<file path="src/rtl/k2_pkg.sv">
// +----------------------------------------------------------------------------+
// | k2_pkg : shared types and default sizes for the K2 PC sequencer            |
// | Revision: 1.0                                                              |
// +----------------------------------------------------------------------------+
`default_nettype none

package k2_pkg;

  localparam int K2_PC_W        = 4;
  localparam int K2_STACK_DEPTH = 4;

  typedef enum logic [1:0] {
    PH0  = 2'd0,
    PH1  = 2'd1,
    HALT = 2'd2
  } seq_state_e;

endpackage

`default_nettype wire

</file>
<file path="src/rtl/k2_ret_stack.sv">
// +----------------------------------------------------------------------------+
// | k2_ret_stack : circular return-address LIFO with sticky error flag        |
// | Revision: 1.0                                                              |
// +----------------------------------------------------------------------------+
`default_nettype none

module k2_ret_stack
  import k2_pkg::*;
#(
  parameter int DEPTH = K2_STACK_DEPTH,
  parameter int W     = K2_PC_W
) (
  input  logic         clk,
  input  logic         rst,
  input  logic         push,
  input  logic         pop,
  input  logic [W-1:0] push_data,
  output logic [W-1:0] pop_data,
  output logic         full,
  output logic         empty,
  output logic         err
);

  localparam int PTR_W = $clog2(DEPTH);

  logic [W-1:0]     mem [DEPTH];
  logic [PTR_W-1:0] ptr;
  logic [PTR_W:0]   count;

  assign full     = (count == (PTR_W+1)'(DEPTH));
  assign empty    = (count == '0);
  assign pop_data = empty ? '0 : mem[ptr - PTR_W'(1)];

  // When full, ptr already points at the oldest entry, so a push overwrites it.
  always_ff @(posedge clk) begin
    if (rst) begin
      ptr   <= '0;
      count <= '0;
      err   <= 1'b0;
    end else if (push) begin
      ptr <= ptr + PTR_W'(1);
      if (full) err   <= 1'b1;
      else      count <= count + (PTR_W+1)'(1);
    end else if (pop) begin
      if (empty) begin
        err <= 1'b1;
      end else begin
        ptr   <= ptr - PTR_W'(1);
        count <= count - (PTR_W+1)'(1);
      end
    end
  end

  // Contents survive reset; only the pointer is cleared.
  always_ff @(posedge clk) begin
    if (push) mem[ptr] <= push_data;
  end

endmodule

`default_nettype wire

</file>
<file path="src/rtl/k2_pc_sequencer.sv">
// +----------------------------------------------------------------------------+
// | k2_pc_sequencer : K2 program counter and two-phase step sequencer          |
// | Optional call/return stack enabled by macro K2_CALL_STACK_EN               |
// | Revision: 1.0                                                              |
// +----------------------------------------------------------------------------+
`default_nettype none

module k2_pc_sequencer
  import k2_pkg::*;
#(
  parameter int PC_W        = K2_PC_W,
  parameter int STACK_DEPTH = K2_STACK_DEPTH
) (
  input  logic            clk,
  input  logic            rst,
  input  logic            en,
  input  logic            instr_multi,
  input  logic            instr_halt,
`ifdef K2_CALL_STACK_EN
  input  logic            instr_call,
  input  logic            instr_ret,
`endif
  input  logic            jcf,
  input  logic [PC_W-1:0] target,
  output logic [PC_W-1:0] pc,
  output logic            s_reg,
  output logic            halted,
`ifdef K2_CALL_STACK_EN
  output logic            stack_err,
`endif
  output logic            pc_wrap
);

  localparam logic [1:0] ST_PH0  = PH0;
  localparam logic [1:0] ST_PH1  = PH1;
  localparam logic [1:0] ST_HALT = HALT;

  generate
    if (STACK_DEPTH < 2 || (STACK_DEPTH & (STACK_DEPTH - 1)) != 0) begin : g_bad_depth
      $error("STACK_DEPTH must be a power of two and at least 2");
    end
  endgenerate

  logic [1:0]      state, state_nxt;
  logic [PC_W-1:0] pc_nxt;
  logic            wrap_nxt;
  logic [PC_W:0]   pc_inc;

  assign pc_inc = {1'b0, pc} + (PC_W+1)'(1);
  assign s_reg  = state[0];

`ifdef K2_CALL_STACK_EN
  logic            push, pop;
  logic [PC_W-1:0] pop_data;
  logic            stk_full, stk_empty;

  k2_ret_stack #(
    .DEPTH (STACK_DEPTH),
    .W     (PC_W)
  ) u_ret_stack (
    .clk       (clk),
    .rst       (rst),
    .push      (push),
    .pop       (pop),
    .push_data (pc_inc[PC_W-1:0]),
    .pop_data  (pop_data),
    .full      (stk_full),
    .empty     (stk_empty),
    .err       (stack_err)
  );
`endif

  always_comb begin
    state_nxt = state;
    pc_nxt    = pc;
    wrap_nxt  = 1'b0;
`ifdef K2_CALL_STACK_EN
    push      = 1'b0;
    pop       = 1'b0;
`endif
    if (en) begin
      case (state)
        ST_PH0: begin
          if (instr_halt) begin
            state_nxt = ST_HALT;
`ifdef K2_CALL_STACK_EN
          end else if (instr_call) begin
            push   = 1'b1;
            pc_nxt = target;
          end else if (instr_ret) begin
            pop    = 1'b1;
            pc_nxt = pop_data;
`endif
          end else if (jcf) begin
            pc_nxt = target;
          end else if (instr_multi) begin
            state_nxt = ST_PH1;
          end else begin
            {wrap_nxt, pc_nxt} = pc_inc;
          end
        end
        ST_PH1: begin
          state_nxt = ST_PH0;
          if (jcf) pc_nxt = target;
          else     {wrap_nxt, pc_nxt} = pc_inc;
        end
        default: ;
      endcase
    end
  end

  always_ff @(posedge clk) begin
    if (rst) begin
      state   <= ST_PH0;
      pc      <= '0;
      halted  <= 1'b0;
      pc_wrap <= 1'b0;
    end else begin
      state   <= state_nxt;
      pc      <= pc_nxt;
      halted  <= (state_nxt == ST_HALT);
      pc_wrap <= wrap_nxt;
    end
  end

endmodule

`default_nettype wire

</file>
<file path="config.mk">
export PLATFORM = asap7
export DESIGN_NAME = k2_pc_sequencer
export DESIGN_NICKNAME = d
export VERILOG_FILES = /design/src/rtl/k2_pkg.sv /design/src/rtl/k2_ret_stack.sv /design/src/rtl/k2_pc_sequencer.sv
export SDC_FILE = /design/constraint.sdc
export NUM_CORES = 1
export LEC_CHECK = 0
export ABC_AREA = 1
export BUFFER_PORTS_ARGS = -buffer_cell BUFx2_ASAP7_75t_R
export CORE_AREA = 1.5 1.5 5.8 6
export CORNER = BC
export DETAILED_ROUTE_END_ITERATION = 6
export DIE_AREA = 0 0 7.3 7.5
export GPL_ROUTABILITY_DRIVEN = 0
export PLACE_DENSITY = 0.71
export SLEW_MARGIN = 5
export SYNTH_ARGS = -nofsm -noshare
export SYNTH_HDL_FRONTEND = slang
export SYNTH_SLANG_ARGS = --single-unit
</file>
<file path="constraint.sdc">
# times in ps, capacitances in fF
create_clock -name clk -period 130 [get_ports clk]
set_input_delay 32.5 -clock clk [delete_from_list [all_inputs] [get_ports clk]]
set_output_delay 32.5 -clock clk [all_outputs]
set_load 2 [all_outputs]
</file>
==> results.md <==
- Die Wd: 7.300 um
- Initial Utilization: 0.4185
- Synthesized net count: 77
- NumNets Final: 118
- Maximum vdd ir drop: 7.783 mV
- Endpoint of the worst register-to-register path: pc[1]$_SDFFE_PP0P_
- Setup repair after global routing missed its margin: yes
- Library cell used as clock root buffer: BUFx2_ASAP7_75t_R
- Setup crit end kind: output pin
- Power density over cell area: between 20,000 and 25,000 mW/mm^2
- Share of layout cells above drive strength 1: 0.5472
- Core ar.: 18.43 um^2
- Largest driver fanout on the critical path: 2
- TritonRoute pass-1 iters: 2
- Wire length on M3: around 75 um
- Cell area after synthesis: approximately 7.7 um^2
- Post-Syn Area per Cell: 0.1151 um^2
- Share of the clock period used by the worst path: 1.051
- Actual transition at the worst max-transition pin: 28.51 ps
- Global-route wire length before repair: 269 um
- Data arrival time of the critical path: 104 ps
- CTS tree: built
- Clock latency reported for the late side of the worst-skew pair: 28 ps
- Worst R2R Path Depth: 6
- Fraction of the yosys area taken by sequential cells: 0.3025
- Crit path launch: pc[0]$_SDFFE_PP0P_
- Chip height: 7.500 um
- Clock tree skew after final layout: ~1.6 ps
- Max-slew violations: 0
- M2 layer wirelength in the final routing: 57 um
- Uppermost metal layer occupied by signal nets: M5
- Std-Cell Rows: 16
- DP Wirelength: 133.1 um
- Final setup violation count: 4
- Upper clock frequency limit: 7320 MHz
- Syn. warnings: 1
- Maximum count of clock buffers along a single path: 2
- Number of clock buffers inserted by TritonCTS: 3
- Critical path startpoint category: flop
- Leak pwr: 8.524 nW
- Minimum setup slack in the final design: -6.614 ps
- Final Hold Vio Count: 0
- Vias per cell: 4.601
- Total Wirelength: 151 um
- Leading cell type in the layout, fill and taps excluded: BUFx3_ASAP7_75t_R
- Class of the tightest hold or removal check: in2reg
- DRC violation total after the first TritonRoute iteration: 12
- Number of violations of the max-capacitance limit: 0
- Relative slew slack: 0.9109
- GRT Total Usage: 0.03978
- Clock slew at the register clock pins of the worst setup and hold paths: 12 ps
- Utilization of the core after routing: 0.6487
- Worst slack after detailed placement: -2.349 ps
- Number of clock sinks: 8
- Class of the most critical setup path: reg2out
- Cell area after layout: 11.96 um^2
- Total grt overflow: 0
- Vias after detailed routing: 635
- Port buffer count: 16
- Post-DRT Antenna Nets: 0
- Cell area reported after detailed placement: 11.12 um^2
- Reg2reg start: pc[1]$_SDFFE_PP0P_
- I/O pin cnt: 17
- Cells after Synth: 67
- Area growth from synthesis to layout: 55.01%
- Diode insertion count for antenna repair: 0
- Min cycle time layout: 136.6 ps
- Floorplan die area: 54.75 um^2
- Slack of the worst reg-to-reg path: -3 ps
- Drt drc: 0
- Violations in the final reports: setup timing
- Commonest non-fill, non-tap cells in the layout: BUFx3_ASAP7_75t_R, BUFx2_ASAP7_75t_R, NAND2x1_ASAP7_75t_R
- Routed WL per cell: 1.094 um
- FF+latch count, synth: 8
- Status: complete, but fails checks
- M4 routed WL: 7 um
- Critical Path RT: 98 ps
- Largest net degree at the start of global routing: 8
- Vias in the first global route: 660
- End of the critical path: pc[0]
- Count of cells along the worst hold path: 3
- Number of distinct library cells after synthesis: 17
- CTS HTree Levels: 1
[state kept, by name, indices dropped and copies added, names as in the netlist]
| signal | flops |
|---|---|
| halted | 1 |
| pc | 4 |
| pc_wrap | 1 |
| state | 2 |
[critical path, cell delays in order (launching register included)]
cell and delay, ps:
DFFHQNx2_ASAP7_75t_R 43, BUFx3_ASAP7_75t_R 17, INVx2_ASAP7_75t_R 4, BUFx3_ASAP7_75t_R 12
[worst min path at each step]
stage	startpoint	endpoint	slack, ps
floorplan	rst	pc[2]$_SDFFE_PP0P_	27
global placement	pc[3]$_SDFFE_PP0P_	pc_wrap$_SDFF_PP0_	52
detailed placement	pc[3]$_SDFFE_PP0P_	pc_wrap$_SDFF_PP0_	52
CTS	rst	pc[2]$_SDFFE_PP0P_	24
global route	rst	pc[2]$_SDFFE_PP0P_	23
finish	rst	pc[2]$_SDFFE_PP0P_	24
[metal layers]
metal	global-route usage	vias up
M1	-	283
M2	0.07128	317
M3	0.08043	23
M4	0.01976	12
M5	0.02269	0
M6	0	0
M7	0	-
[final cells by class]
cell class                 instances  area, um^2
multi-input combinational         44       4.578
inverter                          14      0.6853
fill                             110       6.474
clock buffer                       3      0.2187
tap                               32      0.9331
timing repair buffer              37       3.178
sequential                         8       2.362
[kinds of logic (layout without fill, tap and decap cells)]
logic type      Yosys count  in the layout  share of synthesized area
simple gates             28             28                     0.3648
compound gates           15             15                     0.2079
buf+inv                  15             54                     0.1040
flops                     8              8                     0.3025
xor+xnor                  1              1                    0.02079
[report_power, final]
group          internal, mW  switching, mW  leakage, nW  total (mW)
clock                0.0309         0.0321        0.130      0.0631
sequential           0.0991        0.00261         1.40       0.102
combinational        0.0399         0.0370         7.00      0.0769
[Yosys cell counts (all sizes together)]
cell	instances	area share
NAND3	1	0.021
AOI21	5	0.076
AO21	6	0.068
XOR2	1	0.021
NOR2	8	0.11
NAND2	11	0.13
INV	14	0.085
OAI22	1	0.019
AND2	6	0.076
BUF	1	0.019
AND3	2	0.023
OAI21	3	0.045
DFFHQN	8	0.30
[stage by stage]
step                std cells  setup TNS [ps]  power (mW)  hold WS, ps
floorplan                  67          -3.490      0.1494        27.23
global placement          129          -5.459      0.1755        52.08
detailed placement        129          -7.460      0.1760        51.75
CTS                       135          -17.32      0.2414        23.73
global route              138          -38.16      0.2511        23.27
finish                    138          -15.49      0.2417        24.37
[repair_timing]
item / CTS / global route
hold buffers: 0 / 0
resized for setup: 6 / 0
endpoints found under the setup margin: 5 / 10
setup buffers: 4 / 3
pin swaps: 0 / 1
No activity file was read; power rests on OpenSTA's default activity.
